===== src/rtl/hazard_pkg.sv =====
// hazard_pkg: shared forwarding codes, wait-state encodings and defaults for the hazard controller.
package hazard_pkg;
  localparam int REG_AW_DEF = 5;
  localparam logic [1:0] FWD_RF  = 2'b00;
  localparam logic [1:0] FWD_WB  = 2'b01;
  localparam logic [1:0] FWD_MEM = 2'b10;
  typedef enum logic [1:0] {
    ST_RUN   = 2'b00,
    ST_IWAIT = 2'b01,
    ST_DWAIT = 2'b10
  } state_t;
endpackage


===== src/rtl/hazard_ctrl_fwd_unit.sv =====
// fwd_unit: combinational EX-stage operand forwarding selects.
//   i_rs1E/i_rs2E      EX source registers
//   i_rdM/i_reg_writeM MEM destination and write enable (higher priority)
//   i_rdW/i_reg_writeW WB destination and write enable
//   o_fwd_a/o_fwd_b    selects for operand A/B (FWD_RF, FWD_WB, FWD_MEM)
module fwd_unit
  import hazard_pkg::*;
#(
  parameter int REG_AW = REG_AW_DEF
) (
  input  logic [REG_AW-1:0] i_rs1E,
  input  logic [REG_AW-1:0] i_rs2E,
  input  logic [REG_AW-1:0] i_rdM,
  input  logic              i_reg_writeM,
  input  logic [REG_AW-1:0] i_rdW,
  input  logic              i_reg_writeW,
  output logic [1:0]        o_fwd_a,
  output logic [1:0]        o_fwd_b
);
  logic w_m_ok, w_w_ok;
  // x0 is hardwired zero, so a write to it must never be forwarded
  assign w_m_ok  = i_reg_writeM && (i_rdM != '0);
  assign w_w_ok  = i_reg_writeW && (i_rdW != '0);
  assign o_fwd_a = (w_m_ok && i_rdM == i_rs1E) ? FWD_MEM : (w_w_ok && i_rdW == i_rs1E) ? FWD_WB : FWD_RF;
  assign o_fwd_b = (w_m_ok && i_rdM == i_rs2E) ? FWD_MEM : (w_w_ok && i_rdW == i_rs2E) ? FWD_WB : FWD_RF;
endmodule


===== src/rtl/hazard_ctrl.sv =====
// hazard_ctrl: stall/flush/forward control for a 5-stage RISC-V pipeline with memory-wait FSM and watchdog.
//   Inputs : ID/EX/MEM/WB register indices and write enables, mem_readE, pc_srcE,
//            imem_ready, dmem_reqM, dmem_ready; clk, rst_n (async active-low).
//   Outputs: StallF/D/E/M, FlushD/E, ForwardAE/BE, wait_state (00 RUN, 01 IWAIT, 10 DWAIT),
//            err_timeout (sticky watchdog error).
//   Build option HAZARD_PERF_CNT_EN adds perf_stall_cnt, perf_flush_cnt, perf_lduse_cnt.
module hazard_ctrl
  import hazard_pkg::*;
#(
  parameter int REG_AW         = REG_AW_DEF,
  parameter int TIMEOUT_CYCLES = 255,
  parameter int CNT_W          = 8
) (
  input  logic              clk,
  input  logic              rst_n,
  input  logic [REG_AW-1:0] rs1D,
  input  logic [REG_AW-1:0] rs2D,
  input  logic [REG_AW-1:0] rs1E,
  input  logic [REG_AW-1:0] rs2E,
  input  logic [REG_AW-1:0] rdE,
  input  logic              mem_readE,
  input  logic [REG_AW-1:0] rdM,
  input  logic              reg_writeM,
  input  logic [REG_AW-1:0] rdW,
  input  logic              reg_writeW,
  input  logic              pc_srcE,
  input  logic              imem_ready,
  input  logic              dmem_reqM,
  input  logic              dmem_ready,
  output logic              StallF,
  output logic              StallD,
  output logic              StallE,
  output logic              StallM,
  output logic              FlushD,
  output logic              FlushE,
  output logic [1:0]        ForwardAE,
  output logic [1:0]        ForwardBE,
  output logic [1:0]        wait_state,
  output logic              err_timeout
`ifdef HAZARD_PERF_CNT_EN
  ,
  output logic [31:0]       perf_stall_cnt,
  output logic [31:0]       perf_flush_cnt,
  output logic [31:0]       perf_lduse_cnt
`endif
);
  localparam logic [CNT_W-1:0] TMAX = CNT_W'(TIMEOUT_CYCLES);
  state_t           r_state, w_nxt;
  logic [CNT_W-1:0] r_cnt, w_cnt_nxt;
  logic             r_err;
  logic             w_dwait, w_iwait, w_lw, w_br;
  logic [1:0]       w_fa, w_fb;
  fwd_unit #(.REG_AW(REG_AW)) u_fwd (
    .i_rs1E      (rs1E),
    .i_rs2E      (rs2E),
    .i_rdM       (rdM),
    .i_reg_writeM(reg_writeM),
    .i_rdW       (rdW),
    .i_reg_writeW(reg_writeW),
    .o_fwd_a     (w_fa),
    .o_fwd_b     (w_fb)
  );
  // a data wait freezes everything, so it masks load-use and branch resolution
  assign w_dwait = dmem_reqM && !dmem_ready;
  assign w_iwait = !imem_ready && !w_dwait;
  assign w_lw    = !w_dwait && mem_readE && (rdE != '0) && (rdE == rs1D || rdE == rs2D);
  assign w_br    = pc_srcE && !w_dwait;
  always_comb begin
    StallF    = rst_n && (w_dwait || w_iwait || w_lw);
    StallD    = rst_n && (w_dwait || w_lw);
    StallE    = rst_n && w_dwait;
    StallM    = rst_n && w_dwait;
    FlushD    = !rst_n || w_br || w_iwait;
    FlushE    = !rst_n || w_br || w_lw;
    ForwardAE = rst_n ? w_fa : FWD_RF;
    ForwardBE = rst_n ? w_fb : FWD_RF;
  end
  always_comb begin
    w_nxt     = (r_state == ST_RUN)   ? (w_dwait ? ST_DWAIT : w_iwait ? ST_IWAIT : ST_RUN) :
                (r_state == ST_DWAIT) ? (dmem_ready ? ST_RUN : ST_DWAIT) :
                                        (w_dwait ? ST_DWAIT : imem_ready ? ST_RUN : ST_IWAIT);
    w_cnt_nxt = (w_nxt != r_state || r_state == ST_RUN) ? '0 : (r_cnt == TMAX) ? r_cnt : r_cnt + 1'b1;
  end
  always_ff @(posedge clk or negedge rst_n) begin
    if (!rst_n) begin
      r_state <= ST_RUN;
      r_cnt   <= '0;
      r_err   <= 1'b0;
    end else begin
      r_state <= w_nxt;
      r_cnt   <= w_cnt_nxt;
      r_err   <= r_err || (r_state != ST_RUN && w_cnt_nxt == TMAX);
    end
  end
  assign wait_state  = r_state;
  assign err_timeout = r_err;
`ifdef HAZARD_PERF_CNT_EN
  logic [31:0] r_perf_stall, r_perf_flush, r_perf_lduse;
  always_ff @(posedge clk or negedge rst_n) begin
    if (!rst_n) begin
      r_perf_stall <= '0;
      r_perf_flush <= '0;
      r_perf_lduse <= '0;
    end else begin
      r_perf_stall <= r_perf_stall + 32'(StallF);
      r_perf_flush <= r_perf_flush + 32'(w_br);
      r_perf_lduse <= r_perf_lduse + 32'(w_lw);
    end
  end
  assign perf_stall_cnt = r_perf_stall;
  assign perf_flush_cnt = r_perf_flush;
  assign perf_lduse_cnt = r_perf_lduse;
`endif
endmodule


===== config.mk =====
export PLATFORM = asap7
export DESIGN_NAME = hazard_ctrl
export DESIGN_NICKNAME = d
export VERILOG_FILES = /design/src/rtl/hazard_pkg.sv /design/src/rtl/hazard_ctrl_fwd_unit.sv /design/src/rtl/hazard_ctrl.sv
export SDC_FILE = /design/constraint.sdc
export NUM_CORES = 1
export LEC_CHECK = 0
export ABC_AREA = 1
export BUFFER_PORTS_ARGS = -buffer_cell BUFx2_ASAP7_75t_R
export CORE_MARGIN = 2.5
export CORE_UTILIZATION = 25
export CORNER = TC
export CTS_BUF_LIST = BUFx4_ASAP7_75t_R BUFx8_ASAP7_75t_R BUFx16f_ASAP7_75t_R
export CTS_CLUSTER_DIAMETER = 15
export DETAILED_ROUTE_END_ITERATION = 8
export GPL_ROUTABILITY_DRIVEN = 0
export PLACE_DENSITY = 0.57
export REMOVE_ABC_BUFFERS = 1
export SYNTH_ARGS = -nofsm -noshare
export SYNTH_HDL_FRONTEND = slang
export SYNTH_SLANG_ARGS = --single-unit

===== constraint.sdc =====
# times in ps, capacitances in fF
create_clock -name clk -period 340 [get_ports clk]
set_input_delay 51 -clock clk [delete_from_list [all_inputs] [get_ports clk]]
set_output_delay 51 -clock clk [all_outputs]
set_load 5 [all_outputs]

==> flow_metrics.env, run 1 <==
export IMPL_outcome="complete, no violations"
export IMPL_place_hpwl_um=429.6
export IMPL_insertedDiodeCount=0
export IMPL_tns_ps=0
export IMPL_clockBufferDepth=2
export IMPL_synth_compound_area_frac=0.1231
export IMPL_post_cts_setup_buffers=0
export IMPL_first_pass_iters=2
export IMPL_via_count=1379
export IMPL_grt_pass1_vias=1421
export IMPL_period_needed_ps=265.1
export IMPL_grt_pass1_wl_um=715
export IMPL_avgSynthCellArea_um2=0.1281
export IMPL_synth_comb_area_leader="simple AND/OR/NAND/NOR gates"
export IMPL_design_core_area_um2=72.32
export IMPL_fmax_mhz=3773
export IMPL_ant_nets=0
export IMPL_drive_above_1_share=0.5370
export IMPL_ys_ff_latch=11
export IMPL_clockRootBuffer="BUFx4"
export IMPL_htree_levels=1
export IMPL_synthArstFlopShare=1.000
export IMPL_crit_path_max_incr_delay_ps=37
export IMPL_path_max_fanout=3
export IMPL_cp_required_ps=289
export IMPL_intPower_uw=76.60
export IMPL_power_frac_seq=0.236
export IMPL_routed_wl_m3_um=199
export IMPL_path_class="primary input to output port"
export IMPL_tightestPinTransition_ps=61.13
export IMPL_worstSetupEndpointType="output port"
export IMPL_comb_power_share=0.479
export IMPL_slowest_stage="XNOR2x2"
export IMPL_grt_usage=0.02930
export IMPL_synth_top_flop_cell="DFFASRHQNx1"
export IMPL_whs_ps=6.200
export IMPL_clkLatencyLatePin_ps=47
export IMPL_setup_viol=0
export IMPL_die_area_um2=187.1
export IMPL_wl_um=454
export IMPL_rsz0062_at_grt="no"
export IMPL_area_delta_synth_final_pct=35.37
export IMPL_yosys_top_cells_area="DFFASRHQNx1 (22%), XNOR2x2 (16%), XOR2x2 (12%)"
export IMPL_wl_m2_um=141
export IMPL_pwr_share_clk=0.286
export IMPL_hold_path_class="primary input to async pin"
export IMPL_drv_cap=0
export IMPL_clkTransAtPathRegs_ps=15
export IMPL_skew_ps=1.516
export IMPL_first_iter_violations=20
export IMPL_startpoint_type="primary input"
export IMPL_vias_per_cell=4.960
export IMPL_layout_commonest_cell="BUFx2"
export IMPL_fillers=362
export IMPL_finalPower_uw=117.0
export IMPL_synth_distinct_cells=29
export IMPL_vdd_ir_drop_max_mv=2.451
export IMPL_final_cell_mix="BUFx2 (56), INVx1 (20), XNOR2x2 (19), NOR2x1 (14), XOR2x2 (14)"
export IMPL_drc_errors=0
export IMPL_placed_cell_area_um2=25.09
export IMPL_powerDensity_mw_per_mm2=4586
export IMPL_slew_headroom=0.8090
export IMPL_grt_ovfl_total=0
export IMPL_synthCells=147
export IMPL_fp_dieW_um=13.68
export IMPL_synth_top_area_share=0.2214
export IMPL_avgRoutedWirePerCell_um=1.633
export IMPL_power_switching_uw=40.34
export IMPL_yosysTopAreaCell="DFFASRHQNx1"
export IMPL_fin_area_um2=25.50
export IMPL_cts_tree="done"
export IMPL_netSwitchingFraction=0.3449
export IMPL_syn_area_um2=18.84
export IMPL_final_net_count=261
export IMPL_cts_resized=0
export IMPL_initial_core_util=0.2605
export IMPL_numPortBuffers=56
export IMPL_seq_area_frac_synth=0.2214
export IMPL_numCtsBuffers=3
export IMPL_p_leak_nw=18.07
export IMPL_die_h_um=13.68
export IMPL_ios=57
export IMPL_worstPathCellList="BUFx2 -> XNOR2x2 -> NAND2x1 -> INVx1 -> AND3x1 -> NAND2x1 -> AND2x2 -> BUFx2"
export IMPL_hold_buffers=0
export IMPL_grt_max_degree=16
export IMPL_finalCritPeriodShare=0.7796
export IMPL_hold_viol_final=0
export IMPL_synthXorXnorAreaFrac=0.2810
export IMPL_report_final_slew_viol_count=0
export IMPL_row_count=31
export IMPL_synth_simple_area_share=0.3104
export IMPL_yosysWarnings=1
export IMPL_crit_arrival_ps=214
export IMPL_cts_sinks=11
export IMPL_synthAdderAreaFrac=0
export IMPL_wl_m4_um=92
==> cell usage after synthesis (4+ instances only) <==
cell type	number
INVx1	20
AND2x2	5
OR3x1	4
AO21x1	4
DFFASRHQNx1	11
NAND2x1	11
NOR2x1	14
AOI21x1	5
OAI21x1	5
XNOR2x2	19
AND3x1	8
NAND3x1	4
XOR2x2	14
==> cells by family after synthesis <==
kind of cell | count (synthesis)
flip-flops | 11
buffers and inverters | 24
XOR/XNOR | 33
other | 1
AND/OR/NAND/NOR | 58
AO/OA/AOI/OAI | 20
==> flip-flops by register name, summed over array words and instances (netlist names) <==
register and cells:
wait_state 2, r_cnt 8, err_timeout 1
==> critical path: cells and delay by family <==
family	cells	cell delay [ps]
buffers and inverters	3	54
xor gates and xnor gates	1	37
and+or+nand+nor	4	71
==> layer usage <==
layer  GRT usage  part of all wire
M2       0.04800              0.31
M3       0.05490              0.44
M4       0.03588              0.20
M5      0.006090             0.044
M6             0                 0
M7             0                 0
==> through the flow <==
step	worst slack, ps	instances	utilization
after floorplan	119.0	156	-
after global placement	72.34	274	0.3470
after detailed placement	73.28	274	0.3470
after CTS	73.28	278	0.3526
after global routing	67.89	278	0.3526
final	74.93	278	0.3526
==> final timing paths <==
path                        startpoint            end  slack (ps)  depth (start not counted)
min reg2reg                err_timeout    err_timeout          57                          1
max reg2reg                   r_cnt[0]    err_timeout         109                          6
max in group asynchronous        rst_n       r_cnt[5]         318                          1
max                             rdM[4]   ForwardBE[0]          75                          8
min                              rst_n       r_cnt[1]           6                          1
min in group clk            imem_ready  wait_state[0]          38                          3
==> power by group through the flow <==
stage	clock [mW]	sequential, mW	combinational (mW)
detailed placement	0	0.0282	0.0565
CTS	0.0340	0.0276	0.0565
floorplan	0	0.0280	0.0389
global route	0.0351	0.0277	0.0589
global placement	0	0.0281	0.0565
finish	0.0334	0.0276	0.0560
==> area by class of cell <==
type,count,area (um^2),area share
clock buffers,4,0.4082,0.01601
inverters,23,1.094,0.04288
multi-input cells,111,13.46,0.5277
flip-flops and latches,11,4.170,0.1635
well taps,62,1.808,0.07090
tie cells,11,0.4811,0.01887
repair buffers,56,4.082,0.1601
(Power assumes the default switching activity.)
==> inputs of run 2 (changes only) <==
--- a/config.mk
+++ b/config.mk
@@ -14,7 +14,7 @@
 export CTS_CLUSTER_DIAMETER = 15
 export DETAILED_ROUTE_END_ITERATION = 8
 export GPL_ROUTABILITY_DRIVEN = 0
-export PLACE_DENSITY = 0.57
+export PLACE_DENSITY = 0.58
 export REMOVE_ABC_BUFFERS = 1
 export SYNTH_ARGS = -nofsm -noshare
 export SYNTH_HDL_FRONTEND = slang
==> constraint.sdc (replaced) <==
# times in ps, capacitances in fF
create_clock -name clk -period 220 [get_ports clk]
set_input_delay 33 -clock clk [delete_from_list [all_inputs] [get_ports clk]]
set_output_delay 33 -clock clk [all_outputs]
set_load 5 [all_outputs]
==> flow_metrics.env, run 2 (synthesis gave the netlist of run 1 again) <==
export IMPL_powerDensity_mw_per_mm2=6849
export IMPL_drive_above_1_share=0.5739
export IMPL_ios=57
export IMPL_drv_cap=0
export IMPL_largest_register="r_cnt"
export IMPL_multiInputGateArea_um2=13.46
export IMPL_worstPathCellList="BUFx2 -> XOR2x2 -> NOR2x1 -> NAND3x1 -> NAND2x1 -> AOI21x1 -> AOI21x1 -> BUFx3"
export IMPL_top_layer="M5"
export IMPL_first_pass_iters=2
export IMPL_startpoint_type="primary input"
export IMPL_finalCritPeriodShare=0.9935
export IMPL_slowest_stage="XOR2x2"
export IMPL_die_h_um=13.68
export IMPL_die_area_um2=187.1
export IMPL_clockRootBuffer="BUFx4"
export IMPL_crit_arrival_ps=186
export IMPL_htree_levels=1
export IMPL_outcome="complete, no violations"
export IMPL_post_cts_setup_buffers=0
export IMPL_rsz0062_at_grt="yes"
export IMPL_hold_viol_final=0
export IMPL_path_class="primary input to output port"
export IMPL_p_leak_nw=22.45
export IMPL_seq_area_um2=4.170
export IMPL_slew_headroom=0.8545
export IMPL_grt_pass1_wl_um=705
export IMPL_hold_path_class="primary input to async pin"
export IMPL_clkLatencyLatePin_ps=48
export IMPL_period_needed_ps=218.6
export IMPL_worstSetupEndpointType="output port"
export IMPL_place_hpwl_um=436.4
export IMPL_wl_m4_um=89
export IMPL_final_util=0.3833
export IMPL_fillers=371
export IMPL_tns_ps=0
export IMPL_first_iter_violations=31
export IMPL_cpMostUsedCell="AOI21x1"
export IMPL_clockBufferDepth=2
export IMPL_insertedDiodeCount=0
export IMPL_tightestPinTransition_ps=46.56
export IMPL_clkTransAtPathRegs_ps=15
export IMPL_fp_dieW_um=13.68
export IMPL_wl_um=457
export IMPL_path_max_fanout=2
export IMPL_fmax_mhz=4575
export IMPL_ant_nets=0
export IMPL_initial_core_util=0.2605
export IMPL_routed_wl_m3_um=191
export IMPL_cts_tree="done"
export IMPL_vias_per_cell=4.932
export IMPL_layout_commonest_cell="BUFx2"
export IMPL_row_count=31
export IMPL_grt_usage=0.02909
export IMPL_largest_reg_flops=8
export IMPL_grt_ovfl_total=0
export IMPL_via_count=1440
export IMPL_avgRoutedWirePerCell_um=1.565
export IMPL_vdd_ir_drop_max_mv=2.007
export IMPL_design_core_area_um2=72.32
export IMPL_drc_errors=0
export IMPL_skew_ps=1.678
export IMPL_area_delta_synth_final_pct=47.14
export IMPL_setup_viol=0
export IMPL_grt_max_degree=10
export IMPL_crit_path_max_incr_delay_ps=33
export IMPL_wl_m2_um=147
export IMPL_cp_required_ps=187
export IMPL_report_final_slew_viol_count=0
export IMPL_grt_pass1_vias=1458
export IMPL_numCtsBuffers=3
export IMPL_final_net_count=275
export IMPL_final_cell_mix="BUFx2 (38), XNOR2x2 (19), BUFx3 (19), INVx1 (18)"
export IMPL_cts_sinks=11
export IMPL_numPortBuffers=56
-- run 2: cell types whose count changed in the layout (fill, tap and decap cells not counted), sizes merged --
| cell | change |
|---|---|
| BUF | +14 |
-- run 2: path summary, 6_finish.rpt --
kind	start	to	slack, ps	cells past startpoint
worst min register to register	err_timeout	err_timeout	55	1
worst max-delay path	rs1D[1]	StallF	1	8
min in group clk	imem_ready	wait_state[0]	20	3
max in group asynchronous	rst_n	r_cnt[0]	183	3
worst max register to register	wait_state[0]	r_cnt[6]	6	7
worst min-delay path	rst_n	r_cnt[4]	17	3
-- run 2: cell type report --
| type | instances | share of cell area |
|---|---|---|
| timing repair buffer | 70 | 0.2262 |
| sequential | 11 | 0.1504 |
| tap | 62 | 0.06523 |
| inverter | 23 | 0.04050 |
| tie | 11 | 0.01736 |
| clock buffer | 4 | 0.01473 |
| multi-input combinational | 111 | 0.4855 |
-- run 2: metal layers --
layer | vias to the layer above | GRT usage
M1 | 612 | -
M2 | 722 | 0.04515
M3 | 78 | 0.05192
M4 | 28 | 0.03691
M5 | 0 | 0.01113
M6 | 0 | 0
M7 | - | 0
-- run 2: report_power, final --
group | total (mW) | internal, mW | switching, mW
Sequential | 0.0420 | 0.0398 | 0.00223
Combinational | 0.0963 | 0.0540 | 0.0423
Clock | 0.0515 | 0.0324 | 0.0191
-- run 2: per-stage QoR --
| step | power, mW | cells | cell area, um^2 | hold WS, ps | setup slack (ps) |
|---|---|---|---|---|---|
| floorplan | 0.1033 | 156 | 19.20 | 11.84 | -0.8445 |
| global placement | 0.1341 | 286 | 26.14 | 32.37 | -5.936 |
| detailed placement | 0.1343 | 286 | 26.14 | 32.36 | -6.157 |
| CTS | 0.1873 | 292 | 26.89 | 18.01 | 0.02154 |
| global route | 0.1980 | 292 | 27.72 | 18.85 | -5.504 |
| finish | 0.1898 | 292 | 27.72 | 17.05 | 1.420 |
-- run 2: critical path, delay by kind of cell --
family                    cells  cell delay, ps
AOI/OAI and AO/OA             2              33
xor gates and xnor gates      1              33
buffers and inverters         2              41
and+or+nand+nor               3              44
-- run 2: what timing repair did --
action / 4_1_cts / 5_1_grt
pin swaps: 11 / 26
hold endpoints to repair: 3 / 0
hold buffers: 2 / 0
endpoints found under the setup margin: 4 / 8
gates resized for setup: 10 / 33
